[src/rtl/misc_wb_pkg.sv]
// Shared widths, flag bit positions and the queue entry type for the
// misc-unit writeback queue.
package misc_wb_pkg;

  localparam int FLAG_W = 5;
  localparam int ZERO_B = 0;
  localparam int SIGN_B = 1;
  localparam int OVR_B  = 2;
  localparam int COUT_B = 3;
  localparam int NAN_B  = 4;

  localparam int TAG_W  = 4;
  localparam int DATA_W = 128;
  localparam int SR_W   = 3;

  typedef struct packed {
    logic [TAG_W-1:0]  dst;
    logic [SR_W-1:0]   sr;
    logic [FLAG_W-1:0] flags;
    logic [DATA_W-1:0] data;
  } wb_entry_t;

endpackage

[src/rtl/misc_wb_queue_fifo.sv]
// Synchronous FIFO of writeback entries. Push is never refused because the
// caller's credit scheme guarantees space, even when full with a same-edge pop.
module wb_fifo
  import misc_wb_pkg::*;
#(
  parameter int DEPTH = 4
) (
  input  logic       clk,
  input  logic       rst_n,
  input  logic       push,
  input  wb_entry_t  din,
  input  logic       pop,
  output wb_entry_t  dout,
  output logic       not_empty,
  output logic [4:0] level
);

  localparam int PTR_W = $clog2(DEPTH);

  wb_entry_t        mem [DEPTH];
  logic [PTR_W-1:0] wr_ptr;
  logic [PTR_W-1:0] rd_ptr;
  logic [4:0]       level_reg;
  logic             do_pop;

  assign do_pop    = pop & (level_reg != 5'd0);
  assign not_empty = (level_reg != 5'd0);
  assign level     = level_reg;
  assign dout      = mem[rd_ptr];

  always_ff @(posedge clk or negedge rst_n) begin
    if (!rst_n) begin
      for (int i = 0; i < DEPTH; i++) mem[i] <= '0;
    end else if (push) begin
      mem[wr_ptr] <= din;
    end
  end

  // Power-of-two depth lets the pointers wrap naturally.
  always_ff @(posedge clk or negedge rst_n) begin
    if (!rst_n) begin
      wr_ptr    <= '0;
      rd_ptr    <= '0;
      level_reg <= '0;
    end else begin
      if (push)   wr_ptr <= wr_ptr + 1'b1;
      if (do_pop) rd_ptr <= rd_ptr + 1'b1;
      case ({push, do_pop})
        2'b10:   level_reg <= level_reg + 5'd1;
        2'b01:   level_reg <= level_reg - 5'd1;
        default: level_reg <= level_reg;
      endcase
    end
  end

endmodule

[src/rtl/misc_wb_queue.sv]
// Writeback queue behind the misc execution unit: re-times the early tag to
// the late result, buffers entries, and issues credit-based BUSY upstream.
module misc_wb_queue
  import misc_wb_pkg::*;
#(
  parameter int DEPTH = 4,
  parameter int LAT   = 2
) (
  input  logic          CLK,
  input  logic          RESETn,
  input  logic          ACT_IN,
  input  logic [3:0]    DST_IN,
  input  logic [127:0]  R_IN,
  input  logic          ZERO_IN,
  input  logic          SIGN_IN,
  input  logic          OVR_IN,
  input  logic          COUT_IN,
  input  logic          NAN_IN,
  input  logic [2:0]    SR_IN,
  output logic          BUSY,
  output logic          WB_VALID,
  input  logic          WB_READY,
  output logic [3:0]    WB_DST,
  output logic [127:0]  WB_DATA,
  output logic [4:0]    WB_FLAGS,
  output logic [2:0]    WB_SR,
  output logic [4:0]    LEVEL,
  output logic          ERR
);

  logic [LAT-1:0]   tag_valid;
  logic [TAG_W-1:0] tag_dst [LAT];
  logic [2:0]       inflight;
  logic [5:0]       credit;
  logic [4:0]       level;
  logic             err_reg;
  logic [FLAG_W-1:0] flags_in;
  wb_entry_t        push_entry;
  wb_entry_t        head;
  logic             head_valid;

  // A rejected issue still shifts in a bubble so its late result is ignored.
  always_ff @(posedge CLK or negedge RESETn) begin
    if (!RESETn) begin
      tag_valid <= '0;
      for (int i = 0; i < LAT; i++) tag_dst[i] <= '0;
    end else begin
      tag_valid[0] <= ACT_IN & ~BUSY;
      tag_dst[0]   <= DST_IN;
      for (int i = 1; i < LAT; i++) begin
        tag_valid[i] <= tag_valid[i-1];
        tag_dst[i]   <= tag_dst[i-1];
      end
    end
  end

  always_comb begin
    inflight = '0;
    for (int i = 0; i < LAT; i++) inflight = inflight + 3'(tag_valid[i]);
  end

  // Credit counts both stored and promised entries; registered state only.
  assign credit = {1'b0, level} + {3'b000, inflight};
  assign BUSY   = (credit >= 6'(DEPTH));

  always_ff @(posedge CLK or negedge RESETn) begin
    if (!RESETn) err_reg <= 1'b0;
    else         err_reg <= err_reg | (ACT_IN & BUSY);
  end

  assign ERR = err_reg;

  always_comb begin
    flags_in         = '0;
    flags_in[ZERO_B] = ZERO_IN;
    flags_in[SIGN_B] = SIGN_IN;
    flags_in[OVR_B]  = OVR_IN;
    flags_in[COUT_B] = COUT_IN;
    flags_in[NAN_B]  = NAN_IN;
  end

  always_comb begin
    push_entry       = '0;
    push_entry.dst   = tag_dst[LAT-1];
    push_entry.sr    = SR_IN;
    push_entry.flags = flags_in;
    push_entry.data  = R_IN;
  end

  wb_fifo #(.DEPTH(DEPTH)) u_fifo (
    .clk       (CLK),
    .rst_n     (RESETn),
    .push      (tag_valid[LAT-1]),
    .din       (push_entry),
    .pop       (WB_READY),
    .dout      (head),
    .not_empty (head_valid),
    .level     (level)
  );

  assign WB_VALID = head_valid;
  assign WB_DST   = head.dst;
  assign WB_DATA  = head.data;
  assign WB_FLAGS = head.flags;
  assign WB_SR    = head.sr;
  assign LEVEL    = level;

endmodule

[config.mk]
export PLATFORM = ihp-sg13g2
export DESIGN_NAME = misc_wb_queue
export DESIGN_NICKNAME = d
export VERILOG_FILES = /design/src/rtl/misc_wb_pkg.sv /design/src/rtl/misc_wb_queue_fifo.sv /design/src/rtl/misc_wb_queue.sv
export SDC_FILE = /design/constraint.sdc
export NUM_CORES = 1
export LEC_CHECK = 0
export ABC_CLOCK_PERIOD_IN_PS = 3000
export BUFFER_PORTS_ARGS = -buffer_cell sg13g2_buf_2
export CORE_MARGIN = 35
export CORE_UTILIZATION = 25
export DETAILED_ROUTE_END_ITERATION = 8
export MAX_ROUTING_LAYER = Metal4
export RECOVER_POWER = 50
export SYNTH_ARGS = -nofsm -noshare
export SYNTH_HDL_FRONTEND = slang
export SYNTH_SLANG_ARGS = --single-unit
[constraint.sdc]
create_clock -name CLK -period 3 [get_ports CLK]
set_clock_uncertainty 0.05 [all_clocks]
set_input_delay 0.15 -clock CLK [delete_from_list [all_inputs] [get_ports CLK]]
set_output_delay 0.15 -clock CLK [all_outputs]
set_load 0.03 [all_outputs]
After elaboration in Yosys (flattened, before gate mapping)
Cells that the tools add are included.
{"block": "word_totals", "ff_bits": 580, "inputBits": 144, "wordCells": 52}
{"block": "op_classes", "addsub": 6, "magnitude_cmp": 4, "eq_ne": 2, "mux": 7, "n_bitwise": 7, "reduce_logical": 3}
{"operator": "$bwmux 560", "n": 1}
{"operator": "$mux 140", "n": 3}
{"operator": "$bmux 140 s2", "n": 1}
{"operator": "$demux 140 s2", "n": 1}
{"operator": "$pmux 5 s2", "n": 1}
{"operator": "$add 5x2->6", "n": 1}
{"operator": "$ge 3x3->1 const B", "n": 2}
{"operator": "$ge 6x3->1 const B", "n": 1}
{"operator": "$not 2->3", "n": 2}
{"operator": "$add 5x1->5 const B", "n": 1}
{"operator": "$reduce_bool 5->1", "n": 1}
{"operator": "$sub 5x1->5 const B", "n": 1}
{"operator": "$add 2x1->2 const B", "n": 2}
{"operator": "$and 1x1->1", "n": 3}
{"operator": "$lt 3x1->1 const B", "n": 1}
{"operator": "$add 1x1->2", "n": 1}
{"operator": "$eq 2x1->1 const B", "n": 1}
{"operator": "$eq 2x2->1 const B", "n": 1}
{"operator": "$reduce_bool 2->1", "n": 1}
{"operator": "$logic_and 1x1->1", "n": 1}
{"operator": "$not 1->1", "n": 1}
{"operator": "$or 1x1->1", "n": 1}

Longest topological paths before layout
Gate-level depths: netlist of the first run.
{"block": "depth", "word_depth": 6, "ltp_mapped": 7, "depth_no_buf": 4}

Modules after synthesis
From an unflattened synthesis of the first run, not the netlist that was laid out.
{"block": "unflattened", "cells_unflattened": 1441, "hier_area_um2": 47002.0}
{"module": "wb_fifo", "instances": 1, "cells_per_inst": 1418, "area_each_um2": 46361.5, "seq_area_each_um2": 27874.6}
{"module": "misc_wb_queue", "instances": 1, "cells_per_inst": 23, "area_each_um2": 640.5, "seq_area_each_um2": 538.9}

Least setup slack after synthesis of the first run
OpenSTA, ideal clock, no wires.
{"block": "synth_path", "kind": "register -> register", "start": "reg u_fifo.level_reg[2], in the netlist u_fifo.level[2]", "end": "reg err_reg, in the netlist ERR", "setup_time_ns": 0.119, "arrival_ns": 0.939, "t_required_ns": 2.831, "path_slack_ns": 1.892, "path_stages_with_launch": 7, "period_less_slack_ns": 1.108, "path_cell_list": "dfrbpq_1 > buf_4 > or3_1 > buf_4 > a21o_1 > buf_1 > a21o_1"}
{"block": "synth_between", "elab_chain_cells": 4}
{"element": "start: declaration", "line": "misc_wb_queue_fifo.sv:23", "text": "logic [4:0] level_reg;"}
{"element": "start signal: assignment", "line": "misc_wb_queue_fifo.sv:49", "text": "2'b10: level_reg <= level_reg + 5'd1;"}
{"element": "start signal: assignment", "line": "misc_wb_queue_fifo.sv:50", "text": "2'b01: level_reg <= level_reg - 5'd1;"}
{"element": "start signal: assignment", "line": "misc_wb_queue_fifo.sv:51", "text": "default: level_reg <= level_reg;"}
{"element": "$add 5x2->6", "line": "misc_wb_queue.sv:63", "text": "assign credit = {1'b0, level} + {3'b000, inflight};"}
{"element": "$ge 6x3->1", "line": "misc_wb_queue.sv:64", "text": "assign BUSY = (credit >= 6'(DEPTH));"}
{"element": "net BUSY", "line": "misc_wb_queue.sv:20", "text": "output logic BUSY,"}
{"element": "$and 1x1->1", "line": "misc_wb_queue.sv:68", "text": "else err_reg <= err_reg | (ACT_IN & BUSY);"}
{"element": "$or 1x1->1", "line": "misc_wb_queue.sv:68"}
{"element": "end signal: assignment", "line": "misc_wb_queue.sv:68"}
{"element": "end: declaration", "line": "misc_wb_queue.sv:36", "text": "logic err_reg;"}
The timed path passes the listed nets, and every way through them passes these cells.
A chain may end at the register's enable or synchronous reset.

Final worst setup path of the first run
{"block": "layout_path", "start": "reg u_fifo.rd_ptr[0]", "end": "out WB_DATA[1]"}
{"block": "layout_between", "elab_chain_cells": 4}
{"element": "start: declaration", "line": "misc_wb_queue_fifo.sv:22", "text": "logic [PTR_W-1:0] rd_ptr;"}
{"element": "start signal: assignment", "line": "misc_wb_queue_fifo.sv:47", "text": "if (do_pop) rd_ptr <= rd_ptr + 1'b1;"}
{"element": "$not 2->3 (not written as such)", "line": "misc_wb_queue_fifo.sv:29", "text": "assign dout = mem[rd_ptr];"}
{"element": "$bmux 140 s2", "line": "misc_wb_queue_fifo.sv:29"}
{"element": "$mux 140 (not written as such) (2 in series)", "line": "misc_wb_queue_fifo.sv:29"}
{"element": "end: declaration", "line": "misc_wb_queue.sv:24", "text": "output logic [127:0] WB_DATA,"}
No other way between the ends. The select of a mux whose other input is x is not followed.

==> results of run 1 <==
[critical path: cells and delay by family, from the launching register on]
family / cells / cell delay [ns]
mux: 1 / 0.38
flops: 1 / 0.38
buf+inv: 3 / 0.83
[path summary, 6_finish.rpt]
kind                       cells after the start               to  slack (ns)        startpoint
max in group asynchronous                      6   u_fifo.mem[51]        1.25            RESETn
hold / removal                                 0  push_entry[138]        0.14        tag_dst[6]
setup / recovery                               4       WB_DATA[1]        0.85  u_fifo.rd_ptr[0]
hold reg to reg                                0  push_entry[138]        0.14        tag_dst[6]
setup reg to reg                               5  u_fifo.mem[383]        0.91      tag_valid[1]
min in group asynchronous                      2  u_fifo.mem[265]        0.47            RESETn
[placed cells by master, fill, tap and decap left out, drive strengths merged, types with 2 or more instances in the layout]
| cell | netlist | layout |
|---|---|---|
| nor3 | 3 | 3 |
| dlygate4sd3 | 0 | 142 |
| buf | 109 | 645 |
| xnor2 | 5 | 5 |
| nand2b | 2 | 2 |
| a21oi | 2 | 2 |
| inv | 4 | 5 |
| nand3 | 6 | 6 |
| a21o | 2 | 2 |
| nand2 | 4 | 4 |
| o21ai | 5 | 5 |
| nor2 | 4 | 4 |
| mux2 | 562 | 562 |
| dfrbpq | 580 | 580 |
| mux4 | 140 | 140 |
| nor2b | 6 | 6 |
[where the power goes]
group | switching (uW) | internal (uW)
sequential | 1390 | 15700
combinational | 5270 | 5910
clock | 2380 | 4690
total | 9040 | 26300
[final cells by class]
type	count	area, um^2
diodes	1	5.44
repair buffers	690	6860
clock inverters	1	10.9
flip-flops and latches	580	28400
fillers	11400	129000
clock buffers	97	4400
inverters	4	21.8
multi-input cells	746	16000
[Yosys cell counts]
library cell	number	area (um^2)
nand2_2	1	10.9
inv_4	1	10.9
nand3b_1	1	12.7
xor2_1	1	14.5
nor3_2	1	16.3
buf_16	17	771
nand2b_1	1	9.07
buf_4	28	406
dfrbpq_1	580	28400
a22oi_1	1	10.8
buf_1	2	14.5
xnor2_1	5	72.6
nor2_1	2	14.5
buf_2	19	172
nand3_1	6	54.4
nor2b_2	1	12.7
nor2_2	2	21.8
nor2b_1	5	45.4
nor3_1	2	18.1
buf_8	43	1010
mux2_1	562	10200
nor4_2	1	21.8
a21oi_1	2	18.1
or3_1	1	12.7
nand2_1	3	21.8
inv_1	3	16.3
a21o_1	2	25.4
mux4_1	140	5330
nand2b_2	1	14.5
o21ai_1	5	45.4
[layer usage]
| layer | global-route usage [%] | vias up | wire length [um] |
|---|---|---|---|
| Metal1 | - | 7378 | - |
| Metal2 | 11.9 | 7171 | 52800 |
| Metal3 | 8.24 | 64 | 44600 |
| Metal4 | 0 | 0 | 506 |
| Metal5 | - | - | 0 |
[stage by stage]
stage | std cells | total power (uW) | hold WS, ns | setup slack, ns | util, %
global placement | 1878 | 28200 | 0.137 | 0.891 | 26.6
detailed placement | 1878 | 28500 | 0.134 | 0.873 | 26.6
floorplan | 1439 | 25000 | 0.132 | 1.89 | -
CTS | 2118 | 35800 | 0.0893 | 0.701 | 30.2
global route | 2119 | 36900 | 0.0854 | 0.520 | 30.2
finish | 2119 | 35400 | 0.140 | 0.853 | 30.2
[kinds of logic after synthesis]
group | count (synthesis) | share of synthesized area, %
xor+xnor | 6 | 0.186
compound gates | 10 | 0.213
flops | 580 | 60.7
simple gates | 28 | 0.612
mux | 702 | 33.2
buf+inv | 113 | 5.14
==> out/metrics.cfg, run 1 <==
[clock_tree]
cts_hold_buffers = 142
cts_setup_buffers = 0
numCtsBuffers = 90
clk_path_buf_depth = 3
cts_resized = 0
cts_tree = built
h-tree-depth = 4
cts.sinks = 580
cts_root_buffer = buf_16
clkLatencyLatePin_ns = 0.34
path_clk_slew_ns = 0.03

[grt]
first_global_vias = 17100
grt_pass1_wl_mm = 143
gr-total-overflow = 0
antenna_found_initial = 1
grt_start_max_net_pins = 17
grt_use_total_pct = 6.82

[floorplanning]
rows = 113
initial_utilization_pct = 25.3
n_tap_cell = 0
die_w_um = 503
pin_count = 292
die_height_um = 503
dieArea_mm2 = 0.253
core_area_mm2 = 0.185

[sta]
fmax_mhz = 466
worstMarginPinSlew_ns = 0.743
setup_violations = 0
post-route-min-period_ns = 2.15
fin_crit_sh_pct = 71.6
rsz0062_at_grt = no
relSlewSlack_pct = 70.4
fanout_violations = 1
tns_ns = 0
slew_violations = 0
finalHoldViolations = 0

[routing]
first_pass_iters = 4
first_iter_violations = 468
final_antenna_net_count = 0
wl_per_cell_um = 46.2
viasPerCell = 6.90
routed_wl_mm = 97.9
drc = 0
vias = 14600

[outcome]
failed_checks = fanout limit
status = finished, violations left

[placed_design]
numPortBuffers = 291
hpwlAfterDp_mm = 74.5
place_area_mm2 = 0.0491
place.gp.congestion = 0.649

[setup_path]
slowest_delay_ns = 0.39
crit_path_max_fanout = 8
path_class = reg2out
crit_slowest_cell = buf_1
cp_cell_sequence = buf_1 > buf_1 > mux4_1 > buf_2
arrival_ns = 1.95
end_kind = output port
cpMostUsedCell = buf_1
start_kind = register
crit_required_ns = 2.80

[logic_synthesis]
yosys_warnings = 1
ys_types = 30
netlist_instances = 1439
yosysSeqAreaShare_pct = 60.7
avgSynthCellArea_um2 = 32.5
synth.cell_area_mm2 = 0.0468
ys_ff_latch = 580
syn_nets = 1583

[finish]
largest_reg_flops = 560
syn2layout_area_growth_pct = 19.0
stdcell_area_mm2 = 0.0557
drive_above_1_share_pct = 18.9
nets = 2256

[power]
ir_worst_vdd_mv = 8.77
power.density_mw_per_mm2 = 635
leakage_uw = 8.57

[job]
max_cap_viol_count = 0

[hold_path]
hp-class = reg2reg

(Power assumes the default switching activity.)
==> inputs of run 2 (changes only) <==
ABC_AREA = 1   (was default)
ABC_CLOCK_PERIOD_IN_PS = 2050   (was 3000)
clock period = 2.05 ns   (was 3 ns; I/O delays follow)
==> run 2 against run 1 <==
- the run still ends with fanout limit unresolved
- combinational power up 33%
- non-clock buffer count up 232
- synthesized cell count up 97%
- critical path depth up 2
- register-to-register slack worse by 0.64 ns
- die area up 0.13%
- final area up 4.4%
- critical path type is now in2async
- largest cell class unchanged
==> out/metrics.cfg, run 2 <==
[setup_path]
reg2reg_from = tag_valid[1]
path_class = in2async
slowest_delay_ns = 0.50
crit_required_ns = 2.16
cpMostUsedCell = buf_1
arrival_ns = 1.99
cp_top_family = buffers and inverters
start_kind = primary input
end_kind = asynchronous set/reset pin
crit_start = RESETn
worst-path-buf-inv = 6
cp_cell_sequence = dlygate4sd3_1 > buf_1 > buf_1 > buf_1 > buf_1 > buf_1
crit_path_max_fanout = 8
crit_slowest_cell = buf_1
rrSetupSlack_ns = 0.27

[hold_path]
hp-class = reg2reg
hp-start = tag_dst[7]

[routing]
vias = 22600
first_iter_violations = 1069
first_pass_iters = 5
viasPerCell = 6.23
routed_wl_mm = 115
wl_per_cell_um = 31.7
drc = 0
final_antenna_net_count = 0

[grt]
grt_use_total_pct = 7.91
grt_pass1_wl_mm = 170
grt_start_max_net_pins = 17
gr-total-overflow = 0
antenna_found_initial = 1
first_global_vias = 23200

[logic_synthesis]
synth_largest_area_cell = dfrbpq_1
synth.cell_area_mm2 = 0.0469
synthMostInstantiatedCell = nand2_1
netlist_instances = 2833
yosysSeqAreaShare_pct = 60.6
synth-simple-area-share_pct = 13.7
netlist.area_leader.share_pct = 60.6
ys_ff_latch = 580
synth_xor_area_share_pct = 0.279
avgSynthCellArea_um2 = 16.6
ys_top_cells_by_count = 850 x nand2_1, 580 x dfrbpq_1, 563 x o21ai_1
synth.area.top_cells = dfrbpq_1 61%, nand2_1 13%, o21ai_1 11%
ys_types = 25
synth_mux_area_share_pct = 0
yosys_warnings = 1
synth_comb_area_leader = compound AO/OA/AOI/OAI gates
synth_ff_type = dfrbpq_1
syn_nets = 2977
synth_compound_area_share_pct = 19.7

[floorplanning]
die_w_um = 503
pin_count = 292
n_tap_cell = 0
dieArea_mm2 = 0.253
die_height_um = 503
rows = 113
initial_utilization_pct = 25.4
core_area_mm2 = 0.185

[clock_tree]
h-tree-depth = 4
clk_path_buf_depth = 3
cts_tree = built
cts_root_buffer = buf_16
numCtsBuffers = 90
clkLatencyLatePin_ns = 0.35
cts.sinks = 580
path_clk_slew_ns = 0.02

[placed_design]
hpwlAfterDp_mm = 87.4
place.gp.congestion = 0.641
numPortBuffers = 291

[finish]
final_cell_mix = 850 x nand2_1, 579 x dfrbpq_1, 563 x o21ai_1
final_common_cell = nand2_1
nets = 3763
syn2layout_area_growth_pct = 24.0
antenna-diode-count = 0
largest_reg_flops = 560
drive_above_1_share_pct = 12.1

[sta]
slew_violations = 0
finalHoldViolations = 0
holdWs_ns = 0.143
tns_ns = 0
post-route-min-period_ns = 1.89
relSlewSlack_pct = 77.9
fanout_violations = 1
worstMarginPinSlew_ns = 0.555
setup_violations = 0
fin_crit_sh_pct = 92.0
rsz0062_at_grt = no
fmax_mhz = 530

[power]
leakage_uw = 8.33
ir_worst_vdd_mv = 16.8
power_uw = 49800
power.density_mw_per_mm2 = 857

[outcome]
failed_checks = fanout limit
status = finished, violations left

[job]
max_cap_viol_count = 0

==> run 2: changes by cell type in the layout (fill, tap and decap cells not counted), sizes merged, moves of 139 or more <==
| cell | delta |
|---|---|
| nand2 | +853 |
| mux2 | -562 |
| o21ai | +558 |
| a21oi | +282 |
| buf | +231 |
| inv | +148 |
| mux4 | -140 |
| a22oi | +139 |
==> run 2: path summary, 6_finish.rpt <==
kind,end,cells after the start
setup / recovery,u_fifo.mem[30],6
min in group asynchronous,u_fifo.mem[327],2
hold reg to reg,push_entry[139],0
setup reg to reg,u_fifo.mem[441],9
hold / removal,push_entry[139],0
max in group CLK,u_fifo.mem[441],9
==> run 2: per-stage QoR <==
step	area, um^2	utilization [%]	cells	setup WS [ns]
floorplan	46900	-	2833	0.677
global placement	51600	27.9	3384	0.383
detailed placement	51600	27.9	3384	0.367
CTS	58300	31.5	3625	0.0397
global route	58100	31.4	3625	0.00118
finish	58100	31.4	3625	0.164
==> run 2: power breakdown <==
part	total [uW]	switching, uW	internal (uW)
clock	10400	3510	6870
sequential	24600	1950	22600
combinational	14900	9710	5150
total	49800	15200	34600
==> run 2: metal layers <==
layer	up-vias	share of wire [%]	global-route usage [%]	routed length [um]
Metal5	-	0	-	0
Metal2	10600	53	13.9	60800
Metal4	0	2.2	0.0327	2500
Metal3	382	45	9.40	51600
Metal1	11500	-	-	-
==> run 2: cells by family (layout without fill, tap and decap cells) <==
| logic type | after synthesis | after routing |
|---|---|---|
| AO/OA/AOI/OAI | 988 | 988 |
| XOR/XNOR | 9 | 9 |
| buffers and inverters | 380 | 1172 |
| AND/OR/NAND/NOR | 876 | 876 |
| flip-flops | 580 | 580 |
==> run 2: area by class of cell <==
type                       count  area (um^2)
fill                       12000       127000
timing repair buffer         922         8720
multi-input combinational   1873        15800
inverter                     152          829
sequential                   580        28400
clock inverter                 1         10.9
clock buffer                  97         4400
==> run 2: what timing repair did <==
item                                    CTS  global route
hold buffers                            143             0
endpoints found under the setup margin   15            23
gates cloned                              0             0
hold endpoints to repair                554             0
pin swaps                                 0             1
setup buffers                             0             0
gates resized for setup                   3            15
==> inputs of run 3 (changes only) <==
--- a/config.mk
+++ b/config.mk
@@ -13,2 +13,3 @@
 export DETAILED_ROUTE_END_ITERATION = 8
+export GPL_ROUTABILITY_DRIVEN = 0
 export MAX_ROUTING_LAYER = Metal4
--- a/constraint.sdc
+++ b/constraint.sdc
@@ -4,2 +4,2 @@
 set_output_delay 0.1025 -clock CLK [all_outputs]
-set_load 0.03 [all_outputs]
+set_load 0.1 [all_outputs]
==> run 3 against run 2 <==
- the run still ends with fanout limit unresolved
- sequential share of layout area down 3.9 points
- non-clock buffer count fell by 2
- routed wire length is 0.67% lower
- critical path depth is 3 higher
==> out/metrics.cfg, run 3 (synthesis results as in run 2) <==
[placed_design]
dp.cells = 3383
numPortBuffers = 291
hpwlAfterDp_mm = 87.1
place_area_mm2 = 0.0566

[clock_tree]
numCtsBuffers = 90
h-tree-depth = 4
cts_setup_buffers = 0
clkLatencyLatePin_ns = 0.35
cts_root_buffer = buf_16
cts_tree = built
cts.sinks = 580
path_clk_slew_ns = 0.02
clk_path_buf_depth = 3

[routing]
routed_wl_mm = 114
first_pass_iters = 5
wl_per_cell_um = 31.5
viasPerCell = 6.15
vias = 22300
final_antenna_net_count = 0
first_iter_violations = 858
drc = 0

[grt]
grt_use_total_pct = 7.87
grt_start_max_net_pins = 17
first_global_vias = 23100
antenna_found_initial = 1
gr-total-overflow = 0
grt_pass1_wl_mm = 169

[setup_path]
slowest_delay_ns = 0.31
cp_top_family = buffers and inverters
rr_endpoint = u_fifo.mem[449]
reg2reg_from = tag_valid[1]
worst-path-stages = 9
end_kind = register
start_kind = register
r2r.worst_path.cells = 9
crit_path_max_fanout = 8
worst-path-buf-inv = 5
crit_required_ns = 2.21
crit_start = tag_valid[1]
path_class = reg2reg
rrSetupSlack_ns = 0.24
endpoint = u_fifo.mem[449]
arrival_ns = 1.97
crit_slowest_cell = buf_1
cpMostUsedCell = buf_1
cp_cell_sequence = inv_1 > nor2_1 > nand2_1 > buf_1 > buf_1 > buf_2 > buf_1 > nand2_1 > o21ai_1

[floorplanning]
dieArea_mm2 = 0.253
die_height_um = 503
die_w_um = 503
rows = 113
core_area_mm2 = 0.185
n_tap_cell = 0
pin_count = 292
initial_utilization_pct = 25.4

[finish]
nets = 3761
final_common_cell = nand2_1
antenna-diode-count = 0
stdcell_area_mm2 = 0.0633
drive_above_1_share_pct = 12.6
fillers = 11600
syn2layout_area_growth_pct = 34.9
layout.cells.non_filler = 3623
largest_reg_flops = 560
final_cell_mix = 850 x nand2_1, 580 x dfrbpq_1, 563 x o21ai_1

[hold_path]
hp-class = reg2reg

[sta]
post-route-min-period_ns = 1.81
fin_crit_sh_pct = 88.3
fanout_violations = 1
worstMarginPinSlew_ns = 0.435
slew_violations = 0
finalHoldViolations = 0
fmax_mhz = 552
relSlewSlack_pct = 82.7
setup_violations = 0

[outcome]
status = finished, violations left
failed_checks = fanout limit

[job]
max_cap_viol_count = 0

-- run 3: cell count changes in the layout (fill, tap and decap cells not counted) --
cell           change
buf_1             -19
buf_16           +140
buf_2            -126
buf_4              +5
buf_8              -1
dfrbpq_1           +1
dfrbpq_2           -1
dlygate4sd3_1      -1
inv_1              -1
inv_2              +1
-- run 3: worst min-delay path by stage --
| stage | from | endpoint | slack, ns | cells past startpoint |
|---|---|---|---|---|
| after floorplan | DST_IN[0] | tag_dst[4] | 0.08 | 0 |
| after global placement | tag_dst[7] | push_entry[139] | 0.13 | 0 |
| after detailed placement | tag_dst[7] | push_entry[139] | 0.14 | 0 |
| after CTS | DST_IN[1] | tag_dst[5] | 0.06 | 2 |
| after global routing | DST_IN[3] | tag_dst[7] | 0.03 | 2 |
| final | tag_dst[7] | push_entry[139] | 0.14 | 0 |
-- run 3: timing repair --
item                                    4_1_cts  5_1_grt
endpoints found under the setup margin        1       68
pin swaps                                     1       14
hold buffers                                142        0
gates resized for setup                       1       34
endpoints found under the hold margin       552        0
-- run 3: final cells by class --
| type | instances | area, um^2 | area share [%] |
|---|---|---|---|
| sequential | 580 | 28400 | 44.9 |
| multi-input combinational | 1873 | 15800 | 24.9 |
| timing repair buffer | 920 | 13800 | 21.9 |
| clock buffer | 97 | 4400 | 6.96 |
| inverter | 152 | 831 | 1.31 |
| clock inverter | 1 | 10.9 | 0.0172 |
-- run 3: stage by stage --
step / util (%) / setup WS (ns) / setup TNS, ns / hold slack [ns]
floorplan: - / 0.101 / 0 / 0.0847
global placement: 30.6 / 0.438 / 0 / 0.135
detailed placement: 30.6 / 0.445 / 0 / 0.137
CTS: 34.3 / 0.0407 / 0 / 0.0563
global route: 34.2 / -0.00404 / -0.00404 / 0.0266
finish: 34.2 / 0.240 / 0 / 0.143
-- run 3: per-layer routing --
layer   global-route usage (%)  part of all wire [%]  wire length, um  vias up
Metal5                       -                     0                0        -
Metal1                       -                     -                -    11500
Metal4                  0.0245                   1.8             2060        0
Metal2                    13.9                    53            60900    10400
Metal3                    9.36                    45            51200      345
Power of run 3 is not shown: default switching activity piles up to over one toggle a cycle in this logic, so the estimate is an artifact.
